`config.mk`:
```
export PLATFORM = ihp-sg13g2
export DESIGN_NAME = apb4_plic_claimer
export DESIGN_NICKNAME = d
export VERILOG_FILES = /design/src/rtl/apb4_plic_claimer.sv
export SDC_FILE = /design/constraint.sdc
export NUM_CORES = 1
export LEC_CHECK = 0
export BUFFER_PORTS_ARGS = -buffer_cell sg13g2_buf_2
export CAP_MARGIN = 10
export CORE_UTILIZATION = 46
export DETAILED_ROUTE_END_ITERATION = 8
export PLACE_DENSITY_LB_ADDON = 0.08
export REMOVE_ABC_BUFFERS = 1
export SLEW_MARGIN = 15
export SYNTH_ARGS = -nofsm -noshare
export SYNTH_HDL_FRONTEND = slang
export SYNTH_SLANG_ARGS = --single-unit
export TNS_END_PERCENT = 5
```
`constraint.sdc`:
```
create_clock -name clk_i -period 1.7 [get_ports clk_i]
set_input_delay 0 -clock clk_i [delete_from_list [all_inputs] [get_ports clk_i]]
set_output_delay 0 -clock clk_i [all_outputs]
set_load 0.02 [all_outputs]
```
`src/rtl/apb4_plic_claimer.sv`:
```
// apb4_plic_claimer: APB4 initiator on the interrupt-target side of the PLIC
// claim/complete protocol. It claims an ID by reading CLAIMCOMP, hands the ID
// to a dispatcher, and writes the same ID back once the dispatcher is done.
//
// Handshake: the dispatcher channel is strict valid/ready. A transfer happens on
// a rising clock edge where irq_valid_o && irq_ready_i. While irq_valid_o is high,
// irq_id_o is held stable, and irq_valid_o never drops until that transfer happens.
// irq_done_i is a single-cycle pulse. It is honoured only once the ID has been accepted.
module apb4_plic_claimer #(
  parameter int              ADDR_WIDTH  = 32,
  parameter int              DATA_WIDTH  = 32,
  parameter int              ID_WIDTH    = 5,
  parameter logic [31:0]     CLAIM_ADDR  = 32'h1C,
  parameter int              TIMEOUT_CYC = 255
) (
  input  logic                    clk_i,
  input  logic                    rst_n_i,
  input  logic                    ext_irq_i,
  output logic [ADDR_WIDTH-1:0]   paddr_o,
  output logic                    psel_o,
  output logic                    penable_o,
  output logic                    pwrite_o,
  output logic [DATA_WIDTH-1:0]   pwdata_o,
  output logic [DATA_WIDTH/8-1:0] pstrb_o,
  input  logic                    pready_i,
  input  logic [DATA_WIDTH-1:0]   prdata_i,
  input  logic                    pslverr_i,
  output logic                    irq_valid_o,
  output logic [ID_WIDTH-1:0]     irq_id_o,
  input  logic                    irq_ready_i,
  input  logic                    irq_done_i,
  output logic                    busy_o,
  output logic                    err_o,
  output logic [7:0]              spurious_o,
  output logic [2:0]              state_o
);

  typedef enum logic [2:0] {
    IDLE     = 3'd0,
    C_SETUP  = 3'd1,
    C_ACCESS = 3'd2,
    DISPATCH = 3'd3,
    SERVICE  = 3'd4,
    W_SETUP  = 3'd5,
    W_ACCESS = 3'd6
  } state_t;

  state_t              state;
  state_t              state_nxt;
  logic [ID_WIDTH-1:0] id_q;
  logic [7:0]          tmo_cnt;
  logic                err_q;
  logic [7:0]          spur_q;

  logic                in_setup;
  logic                in_access;
  logic                timed_out;
  logic                claim_ok;
  logic                claim_zero;
  logic [ID_WIDTH-1:0] rd_id;
  logic                unused_rdata;

  assign rd_id        = prdata_i[ID_WIDTH-1:0];
  assign unused_rdata = ^prdata_i[DATA_WIDTH-1:ID_WIDTH];
  assign in_setup     = (state == C_SETUP) || (state == W_SETUP);
  assign in_access    = (state == C_ACCESS) || (state == W_ACCESS);
  // The abort fires in the cycle that would be the TIMEOUT_CYC-th stalled ACCESS cycle.
  assign timed_out    = in_access && !pready_i && (tmo_cnt == 8'(TIMEOUT_CYC - 1));
  assign claim_ok     = (state == C_ACCESS) && pready_i && !pslverr_i && (rd_id != '0);
  assign claim_zero   = (state == C_ACCESS) && pready_i && !pslverr_i && (rd_id == '0);

  // State register; async reset abandons any outstanding claim.
  always_ff @(posedge clk_i or negedge rst_n_i) begin
    if (!rst_n_i) state <= IDLE;
    else          state <= state_nxt;
  end

  // Next-state logic for the claim / dispatch / complete sequence.
  always_comb begin
    state_nxt = state;
    unique case (state)
      IDLE:     if (ext_irq_i) state_nxt = C_SETUP;
      C_SETUP:  state_nxt = C_ACCESS;
      C_ACCESS: begin
        if (pready_i) state_nxt = claim_ok ? DISPATCH : IDLE;
        else if (timed_out) state_nxt = IDLE;
      end
      DISPATCH: if (irq_ready_i) state_nxt = SERVICE;
      SERVICE:  if (irq_done_i) state_nxt = W_SETUP;
      W_SETUP:  state_nxt = W_ACCESS;
      W_ACCESS: if (pready_i || timed_out) state_nxt = IDLE;
      default:  state_nxt = IDLE;
    endcase
  end

  // Datapath registers: claimed ID, ACCESS timeout counter, sticky error, spurious count.
  always_ff @(posedge clk_i or negedge rst_n_i) begin
    if (!rst_n_i) begin
      id_q    <= '0;
      tmo_cnt <= '0;
      err_q   <= 1'b0;
      spur_q  <= '0;
    end else begin
      if (in_setup)                    tmo_cnt <= '0;
      else if (in_access && !pready_i) tmo_cnt <= tmo_cnt + 8'd1;
      if (claim_ok) id_q <= rd_id;
      if ((in_access && pready_i && pslverr_i) || timed_out) err_q <= 1'b1;
      if (claim_zero && (spur_q != 8'hFF)) spur_q <= spur_q + 8'd1;
    end
  end

  // Outputs decode only the state flops and held registers, so they stay
  // glitch-free and constant from SETUP through the end of ACCESS.
  always_comb begin
    psel_o      = in_setup || in_access;
    penable_o   = in_access;
    pwrite_o    = (state == W_SETUP) || (state == W_ACCESS);
    paddr_o     = psel_o ? ADDR_WIDTH'(CLAIM_ADDR) : '0;
    pwdata_o    = pwrite_o ? DATA_WIDTH'(id_q) : '0;
    pstrb_o     = pwrite_o ? '1 : '0;
    irq_valid_o = (state == DISPATCH);
    irq_id_o    = (state == DISPATCH) ? id_q : '0;
    busy_o      = (state != IDLE);
    err_o       = err_q;
    spurious_o  = spur_q;
    state_o     = state;
  end

endmodule

```
==> flow_metrics.tcl, run 1 <==
set metrics [dict create \
    final_antenna_net_count 0 \
    crit_family "simple AND/OR/NAND/NOR gates" \
    grt_usage_pct 6.412 \
    hold_violations 0 \
    dpl.hpwl_um 5135 \
    netlist_area_um2 2876 \
    final-instance-count-excl-fill 256 \
    wl_per_cell_um 23.98 \
    place.gp.congestion 0.5392 \
    rows 20 \
    r2r_setup_slack_ns 0.47 \
    critPathLaunchType "flop" \
    period_minus_slack_ns 1.331 \
    grt_pass1_vias 1317 \
    critPathArrivalTime_ns 1.33 \
    multi_input_area_um2 1078 \
    min_to "id_q[1]$_DFFE_PN0P_" \
    skew_ns 0.003421 \
    grt_max_degree 9 \
    drv_fanout 0 \
    slowest_delay_ns 0.24 \
    drv_cap 0 \
    ys_seq_area_share_pct 42.59 \
    synthTopCellsByCount "buf_1, dfrbpq_1, inv_1" \
    port_buffers 45 \
    tap_cells 0 \
    endpoint_kind "output port" \
    status "complete, no violations" \
    synth_area_leaders "dfrbpq_1, buf_1, mux2_1, and2_1, nand4_1" \
    crit_path_max_fanout 8 \
    synth_largest_area_cell "dfrbpq_1" \
    n_antenna_cell 0 \
    cp_num_buf_inv 3 \
    drive_gt1_share_pct 21.09 \
    grt_overflow 0 \
    cts_tree "done" \
    synth.ff_latch_count 25 \
    h-tree-depth 2 \
    root_buffer "buf_4" \
    vias 1296 \
    cts.sinks 25 \
    power_leakage_nw 173.7 \
    nets 294 \
    slew_headroom_pct 87.10 \
    insertion_delay_ns 0.19 \
    synth-main-ff-cell "dfrbpq_1" \
    maxSlewViolCount 0 \
    dr.pass1.iters 4 \
    core_um2 5951 \
    routed_wl_um 6140 \
    cpMaxStageDelayCell "dfrbpq_1" \
    hold_path_depth 2 \
    ir_drop_v 0.004875 \
    clock_path_buffers 2 \
    pre_cts_slack_ns 0.4810 \
    synth_cells 202 \
    cts_hold_buf 2 \
    rsz0062_at_grt "false" \
    yosys.area.top_type_share_pct 42.59 \
    nFillCells 342 \
    fmax_ghz 0.7515 \
    cts_buffers 5 \
    cts.reportedPaths.clkPinSlew_ns 0.05 \
    p_per_area_nw_per_um2 569.9 \
    grt_antenna_before_repair 0 \
    dieArea_um2 13010 \
    crit_type "flop to output port" \
    grt_pass1_wl_um 9086 \
    synth_warnings 1 \
    ctsResizeCount 0 \
    initial_core_util_pct 48.32 \
    syn_area_per_cell_um2 14.24 \
    path_cells "buf_1, nor2b_1, or2_1, and2_1, buf_1, and2_1, buf_2" \
    post-cts-setup-buffers 0 \
    cp_data_required_time_ns 1.70 \
    die_h_um 114.1 \
    drc 0 \
    setup_tns_ns 0 \
    reg2reg_depth 5 \
    total_power_mw 1.938 \
    die_w_um 114.1 \
    final_core_utilization_pct 57.13 \
    drt_iter0_drc 86 \
    yosys.cell_count.top_type "buf_1" \
    place_inst 244 \
    crit-reg2reg-capture "spurious_o[6]$_DFFE_PN0P_" \
    viasPerCell 5.063 \
    worst_hold_startpoint "prdata_i[1]" \
    regArea_um2 1225 \
    finalSetupViolations 0 \
    worst_pin_slew_ns 0.3233 \
    r2r_start "state_o[0]$_DFFE_PN0P_" \
    synth_cell_types 29 \
    hold_class "primary input to flop" \
    io_pins 129 \
    layout_setup_ws_ns 0.3694 \
    final.period_utilization_pct 78.27 \
    syn2layout_area_growth_pct 18.23 \
]
stage by stage:
stage               hold WS [ns]  cell area (um^2)
finish                   0.01784              3400
global route            0.009186              3400
CTS                     0.001423              3368
detailed placement        0.1769              3246
global placement          0.1734              3246
floorplan                0.09557              2780
logic make-up after synthesis:
group / share of synthesized area [%]
other cells: 0.2524
mux: 6.309
buf+inv: 19.69
xor+xnor: 2.524
simple gates: 22.40
compound gates: 6.244
flops: 42.59
final cells by class:
type,count,share of cell area [%]
flip-flops and latches,25,36.02
multi-input cells,97,31.70
repair buffers,57,15.63
tie cells,56,11.95
clock buffers,5,2.134
inverters,13,2.081
clock inverters,3,0.4803
routing by layer:
metal | track usage, % | vias up | wire (um)
Metal5 | 0 | - | 0
Metal4 | 0 | 0 | 95
Metal3 | 8.872 | 27 | 2396
Metal2 | 17.88 | 589 | 3648
Metal1 | - | 680 | -
power by group:
group / switching (mW) / internal [mW]
clock: 0.126 / 0.114
sequential: 0.0798 / 0.958
combinational: 0.409 / 0.251
registers in the layout (all words and copies together) (netlist names):
| register | count |
|---|---|
| spurious_o | 8 |
| tmo_cnt | 8 |
| id_q | 5 |
| state_o | 3 |
| err_o | 1 |
worst max-delay path by stage:
stage,start,endpoint,slack [ns],depth (start not counted)
2_1_floorplan,state_o[0]$_DFFE_PN0P_,pwdata_o[0],0.11,5
3_3_place_gp,state_o[0]$_DFFE_PN0P_,spurious_o[6]$_DFFE_PN0P_,0.52,5
3_5_place_dp,state_o[0]$_DFFE_PN0P_,spurious_o[5]$_DFFE_PN0P_,0.48,5
4_1_cts,state_o[0]$_DFFE_PN0P_,pwdata_o[1],0.35,7
5_1_grt,state_o[0]$_DFFE_PN0P_,pwdata_o[0],0.23,7
6_report,state_o[0]$_DFFE_PN0P_,pwdata_o[1],0.37,7
cells in the final DEF, fill, tap and decap left out, types with 5 or more instances in the layout:
| master | netlist | layout |
|---|---|---|
| nand2_1 | 9 | 9 |
| nor2_1 | 6 | 6 |
| and2_1 | 12 | 12 |
| nand4_1 | 7 | 7 |
| buf_4 | 0 | 5 |
| and3_1 | 6 | 6 |
| nand3_1 | 5 | 5 |
| buf_1 | 65 | 8 |
| inv_1 | 13 | 16 |
| mux2_1 | 10 | 10 |
| buf_2 | 0 | 45 |
| a21oi_1 | 5 | 5 |
| dfrbpq_1 | 25 | 25 |
| tielo | 1 | 56 |
| o21ai_1 | 8 | 8 |
No activity file was read; power rests on OpenSTA's default activity.
==> run 2, diff against run 1 <==
--- a/config.mk
+++ b/config.mk
@@ -7,7 +7,7 @@
 export LEC_CHECK = 0
 export BUFFER_PORTS_ARGS = -buffer_cell sg13g2_buf_2
 export CAP_MARGIN = 10
-export CORE_UTILIZATION = 46
+export CORE_UTILIZATION = 39
 export DETAILED_ROUTE_END_ITERATION = 8
 export PLACE_DENSITY_LB_ADDON = 0.08
 export REMOVE_ABC_BUFFERS = 1
==> constraint.sdc (replaced) <==
create_clock -name clk_i -period 1.1 [get_ports clk_i]
set_input_delay 0 -clock clk_i [delete_from_list [all_inputs] [get_ports clk_i]]
set_output_delay 0 -clock clk_i [all_outputs]
set_load 0.02 [all_outputs]
==> run 2 against run 1 <==
Cell area rose by 6.0%. Sequential cell count did not move. Cell count up 5.5%. Power increased by 62%. Wire length shrank 0.18%. Register-to-register slack got worse by 0.43 ns. Clock skew grew 0.00094 ns. Critical path type unchanged. Largest cell class unchanged. Largest power group unchanged. Highest routed layer unchanged.
==> flow_metrics.tcl, run 2 (synthesized netlist as in run 1, its figures left out) <==
set metrics [dict create \
    reg2reg_depth 6 \
    use_metal4_pct 0 \
    grt_antenna_before_repair 0 \
    finalSetupViolations 0 \
    rows 22 \
    die_h_um 120.9 \
    drv_fanout 0 \
    p_int_mw 2.171 \
    min_to "id_q[1]$_DFFE_PN0P_" \
    top_usage_layer "Metal2" \
    drt_iter0_drc 41 \
    cts_tree "done" \
    wl_metal4_um 20 \
    metal2_usage_pct 11.97 \
    viasPerCell 4.789 \
    cts.sinks 25 \
    grt_usage_pct 5.557 \
    nets 308 \
    total_power_mw 3.148 \
    p_comb_share_pct 37.9 \
    crit_type "flop to output port" \
    worst_pin_slew_ns 0.3077 \
    p_sw_share_pct 31.04 \
    worst_hold_startpoint "prdata_i[1]" \
    ir_drop_v 0.005349 \
    vias 1293 \
    grt_pass1_vias 1444 \
    p_seq_share_pct 50.0 \
    final_antenna_net_count 0 \
    cts.reportedPaths.clkPinSlew_ns 0.05 \
    crit_path_max_fanout 8 \
    clock_path_buffers 2 \
    metal2Wirelength_um 2813 \
    holdWs_ns 0.01666 \
    routed-wl-metal3_um 3295 \
    port_buffers 45 \
    power_leakage_nw 236.2 \
    grt_pass1_wl_um 8964 \
    hold_path_depth 2 \
    grt_max_degree 9 \
    final.period_utilization_pct 97.13 \
    cp_data_required_time_ns 1.10 \
    dieArea_um2 14610 \
    cts_buffers 5 \
    hold_class "primary input to flop" \
    dr.pass1.iters 4 \
    drv_cap 0 \
    tap_cells 0 \
    dpl.hpwl_um 5026 \
    hold_violations 0 \
    critPathLaunchType "flop" \
    routed_wl_um 6129 \
    die_w_um 120.9 \
    switching_power_uw 977.3 \
    drc 0 \
    r2r_setup_slack_ns 0.04 \
    final_core_utilization_pct 50.74 \
    grt_util_metal3_pct 10.37 \
    grt_overflow 0 \
    startpoint "state_o[0]$_DFFE_PN0P_" \
    n_antenna_cell 0 \
    p_per_area_nw_per_um2 873.3 \
    place.gp.congestion 0.5828 \
    crit-reg2reg-capture "spurious_o[5]$_DFFE_PN0P_" \
    period_minus_slack_ns 1.068 \
    maxSlewViolCount 0 \
    r2r_start "state_o[0]$_DFFE_PN0P_" \
    slew_headroom_pct 87.73 \
    critPathArrivalTime_ns 1.07 \
    io_pins 129 \
    fmax_ghz 0.9360 \
    insertion_delay_ns 0.20 \
    initial_core_util_pct 40.47 \
    drive_gt1_share_pct 23.70 \
    status "complete, no violations" \
    syn2layout_area_growth_pct 25.36 \
    skew_ns 0.004357 \
    root_buffer "buf_4" \
    rsz0062_at_grt "true" \
    layout_common_cells "tielo, buf_2, dfrbpq_1, buf_1, inv_1" \
    h-tree-depth 2 \
    core_um2 7105 \
    power.share.clock_pct 12.1 \
    wl_per_cell_um 22.70 \
    final_common_cell "tielo" \
    endpoint_kind "output port" \
]
==> run 2: cell types whose count changed in the layout (fill, tap and decap cells not counted), sizes merged <==
cell | before | now
buf | 58 | 73
dlygate4sd3 | 4 | 3
==> run 2: per-stage QoR <==
step | setup slack, ns | TNS, ns | cells | area [um^2]
CTS | 0.01691 | 0 | 267 | 3527
finish | 0.03158 | 0 | 270 | 3605
global route | -0.04362 | -0.3918 | 270 | 3605
detailed placement | 0.05564 | 0 | 254 | 3339
global placement | 0.06871 | 0 | 254 | 3339
floorplan | -0.4874 | -3.909 | 191 | 2780
==> run 2: per-layer routing <==
metal / up-vias / part of all wire [%]
Metal1: 711 / -
Metal2: 572 / 46
Metal3: 10 / 54
Metal4: 0 / 0.33
Metal5: - / 0
==> run 2: power groups by stage <==
stage               clock network (mW)  logic (mW)  registers, mW
global route                     0.437        1.30           1.60
detailed placement                   0        1.07           1.59
finish                           0.381        1.19           1.57
global placement                     0        1.08           1.58
floorplan                            0       0.567           1.64
CTS                              0.393        1.14           1.58
==> run 2: worst max-delay path by stage <==
stage / endpoint / slack, ns / depth (start not counted)
3_3_place_gp: pwdata_o[1] / 0.07 / 7
6_report: pwdata_o[0] / 0.03 / 7
5_1_grt: pwdata_o[3] / -0.04 / 7
4_1_cts: pwdata_o[0] / 0.02 / 7
3_5_place_dp: pwdata_o[0] / 0.06 / 7
2_1_floorplan: pwdata_o[0] / -0.49 / 5
==> run 2: repair_timing <==
item | in CTS | in global routing
hold buffers | 3 | 0
setup buffers | 2 | 3
hold endpoints to repair | 3 | 0
pin swaps | 1 | 2
endpoints found under the setup margin | 8 | 11
resized for setup | 7 | 7
==> run 2: area by class of cell <==
| class | instances | area, um^2 |
|---|---|---|
| fill | 422 | 3500 |
| sequential | 25 | 1227 |
| multi-input combinational | 97 | 1090 |
| timing repair buffer | 71 | 722.1 |
| tie | 56 | 406.4 |
| clock buffer | 5 | 72.58 |
| inverter | 13 | 70.76 |
| clock inverter | 3 | 16.33 |
==> run 2: critical path, stage by stage (launching register included) <==
cell	delay, ns
dfrbpq_2	0.20
buf_8	0.08
nor2b_2	0.10
or2_1	0.09
and2_2	0.13
buf_8	0.08
and2_1	0.09
buf_2	0.10
==> run 3, diff against run 2 <==
--- a/config.mk
+++ b/config.mk
@@ -7,7 +7,7 @@
 export LEC_CHECK = 0
 export BUFFER_PORTS_ARGS = -buffer_cell sg13g2_buf_2
 export CAP_MARGIN = 10
-export CORE_UTILIZATION = 39
+export CORE_UTILIZATION = 46
 export DETAILED_ROUTE_END_ITERATION = 8
 export PLACE_DENSITY_LB_ADDON = 0.08
 export REMOVE_ABC_BUFFERS = 1
==> constraint.sdc (replaced) <==
create_clock -name clk_i -period 1.4 [get_ports clk_i]
set_input_delay 0 -clock clk_i [delete_from_list [all_inputs] [get_ports clk_i]]
set_output_delay 0 -clock clk_i [all_outputs]
set_load 0.02 [all_outputs]
==> run 3 against run 2 <==
Core utilization is 6.5 points higher. Worst hold slack worse by 0.0029 ns. Clock skew is 0.00098 ns lower. Global-route usage is 0.85 points higher. Register-to-register slack better by 0.17 ns. Sequential share of layout area is 1.9 points higher. Wire length is 2.3% higher. Cell area is 5.4% lower. Via count is 0.77% lower. Critical path depth stayed put. Clock power is 22% lower. Combinational power is 31% lower.
==> flow_metrics.tcl, run 3 (synthesized netlist as in run 1, its figures left out) <==
set metrics [dict create \
    status "complete, no violations" \
    grt_usage_pct 6.404 \
    cp_data_required_time_ns 1.40 \
    grt_pass1_vias 1287 \
    nFillCells 348 \
    cts.sinks 25 \
    n_antenna_cell 0 \
    path_cells "buf_1, nor2b_1, or2_1, and2_1, buf_2, and2_1, buf_2" \
    p_sw_share_pct 31.74 \
    p_per_area_nw_per_um2 693.6 \
    clock_path_buffers 2 \
    nets 295 \
    core_um2 5951 \
    period_minus_slack_ns 1.284 \
    crit_type "flop to output port" \
    die_w_um 114.1 \
    total_power_mw 2.365 \
    regArea_um2 1225 \
    dieArea_um2 13010 \
    cts.reportedPaths.clkPinSlew_ns 0.05 \
    switching_power_uw 750.4 \
    worst_pin_slew_ns 0.3215 \
    insertion_delay_ns 0.20 \
    io_pins 129 \
    routed_wl_um 6271 \
    skew_ns 0.003381 \
    final.period_utilization_pct 91.69 \
    slew_headroom_pct 87.18 \
    finalSetupViolations 0 \
    multi_input_area_um2 1078 \
    drt_iter0_drc 75 \
    cts_tree "done" \
    vias 1283 \
    power.share.clock_pct 12.6 \
    pre_cts_slack_ns 0.2196 \
    die_h_um 114.1 \
    p_seq_share_pct 52.9 \
    h-tree-depth 2 \
    layout_setup_ws_ns 0.1163 \
    final_common_cell "tielo" \
    wl_metal4_um 109 \
    critPathLaunchType "flop" \
    dr.pass1.iters 4 \
    port_buffers 45 \
    critPathArrivalTime_ns 1.28 \
    slowest_delay_ns 0.23 \
    grt_antenna_before_repair 0 \
    metal2Wirelength_um 3744 \
    grt_pass1_wl_um 9093 \
    p_int_mw 1.614 \
    grt_max_degree 9 \
    cts_buffers 5 \
    layout_common_cells "tielo, buf_2, dfrbpq_1, inv_1, and2_1" \
    initial_core_util_pct 48.32 \
    drc 0 \
    fmax_ghz 0.7790 \
    cpMaxStageDelayCell "dfrbpq_1" \
    wl_per_cell_um 24.40 \
    endpoint_kind "output port" \
    drv_cap 0 \
    hold_violations 0 \
    routed-wl-metal3_um 2417 \
    drive_gt1_share_pct 21.40 \
    maxSlewViolCount 0 \
    dpl.hpwl_um 5139 \
    rows 20 \
    crit_path_max_fanout 8 \
    place.gp.congestion 0.5422 \
    viasPerCell 4.992 \
    drv_fanout 0 \
    root_buffer "buf_4" \
    tap_cells 0 \
    syn2layout_area_growth_pct 18.55 \
    setup_tns_ns 0 \
    hold_class "primary input to flop" \
    ir_drop_v 0.004107 \
    power_leakage_nw 171.1 \
    grt_overflow 0 \
    p_comb_share_pct 34.5 \
    final_antenna_net_count 0 \
]
==> run 3: worst max-delay path, delay by kind of cell, from the launching register on <==
family | cells | cell delay [ns]
simple gates | 4 | 0.50
buf+inv | 3 | 0.37
flops | 1 | 0.23
==> run 3: metal layers <==
| metal | vias to the layer above | part of all wire [%] | GRT usage (%) |
|---|---|---|---|
| Metal1 | 683 | - | - |
| Metal2 | 570 | 60 | 17.88 |
| Metal3 | 30 | 39 | 8.844 |
| Metal4 | 0 | 1.7 | 0 |
| Metal5 | - | 0 | 0 |
==> run 3: cell type report <==
type / instances / share of cell area [%]
Clock buffer: 5 / 2.129
Timing Repair Buffer: 58 / 15.86
Multi-Input combinational cell: 97 / 31.61
Clock inverter: 3 / 0.4790
Sequential cell: 25 / 35.92
Inverter: 13 / 2.076
Tie cell: 56 / 11.92
==> run 3: repair_timing <==
item                                    in CTS  in global routing
setup buffers                                0                  1
hold buffers                                 2                  2
endpoints found under the setup margin       0                  8
resized for setup                            0                  1
hold endpoints to repair                     2                  3
==> run 3: worst paths after layout <==
check	startpoint	end	slack (ns)	cells past startpoint
setup / recovery	state_o[0]$_DFFE_PN0P_	pwdata_o[1]	0.12	7
hold / removal	prdata_i[1]	id_q[1]$_DFFE_PN0P_	0.01	2
setup reg to reg	state_o[0]$_DFFE_PN0P_	spurious_o[5]$_DFFE_PN0P_	0.21	5
hold reg to reg	err_o$_DFFE_PN0P_	err_o$_DFFE_PN0P_	0.29	1
max in group asynchronous	rst_n_i	tmo_cnt[7]$_DFFE_PN0P_	0.74	3
min in group asynchronous	rst_n_i	tmo_cnt[0]$_DFFE_PN0P_	0.37	2
==> run 3: power groups by stage <==
stage          Sequential (mW)  Clock, mW  Combinational, mW
5_1_grt                   1.27      0.337              0.891
2_1_floorplan             1.29          0              0.446
3_5_place_dp              1.27          0              0.794
6_report                  1.25      0.297              0.816
3_3_place_gp              1.26          0              0.782
4_1_cts                   1.25      0.307              0.801
==> run 3: through the flow <==
| step | hold WS (ns) | utilization (%) | instance area [um^2] | std cells |
|---|---|---|---|---|
| 2_1_floorplan | 0.09557 | - | 2780 | 191 |
| 3_3_place_gp | 0.1740 | 54.54 | 3246 | 244 |
| 3_5_place_dp | 0.1796 | 54.54 | 3246 | 244 |
| 4_1_cts | 0.003317 | 56.59 | 3368 | 254 |
| 5_1_grt | 0.003666 | 57.29 | 3409 | 257 |
| 6_report | 0.01373 | 57.29 | 3409 | 257 |
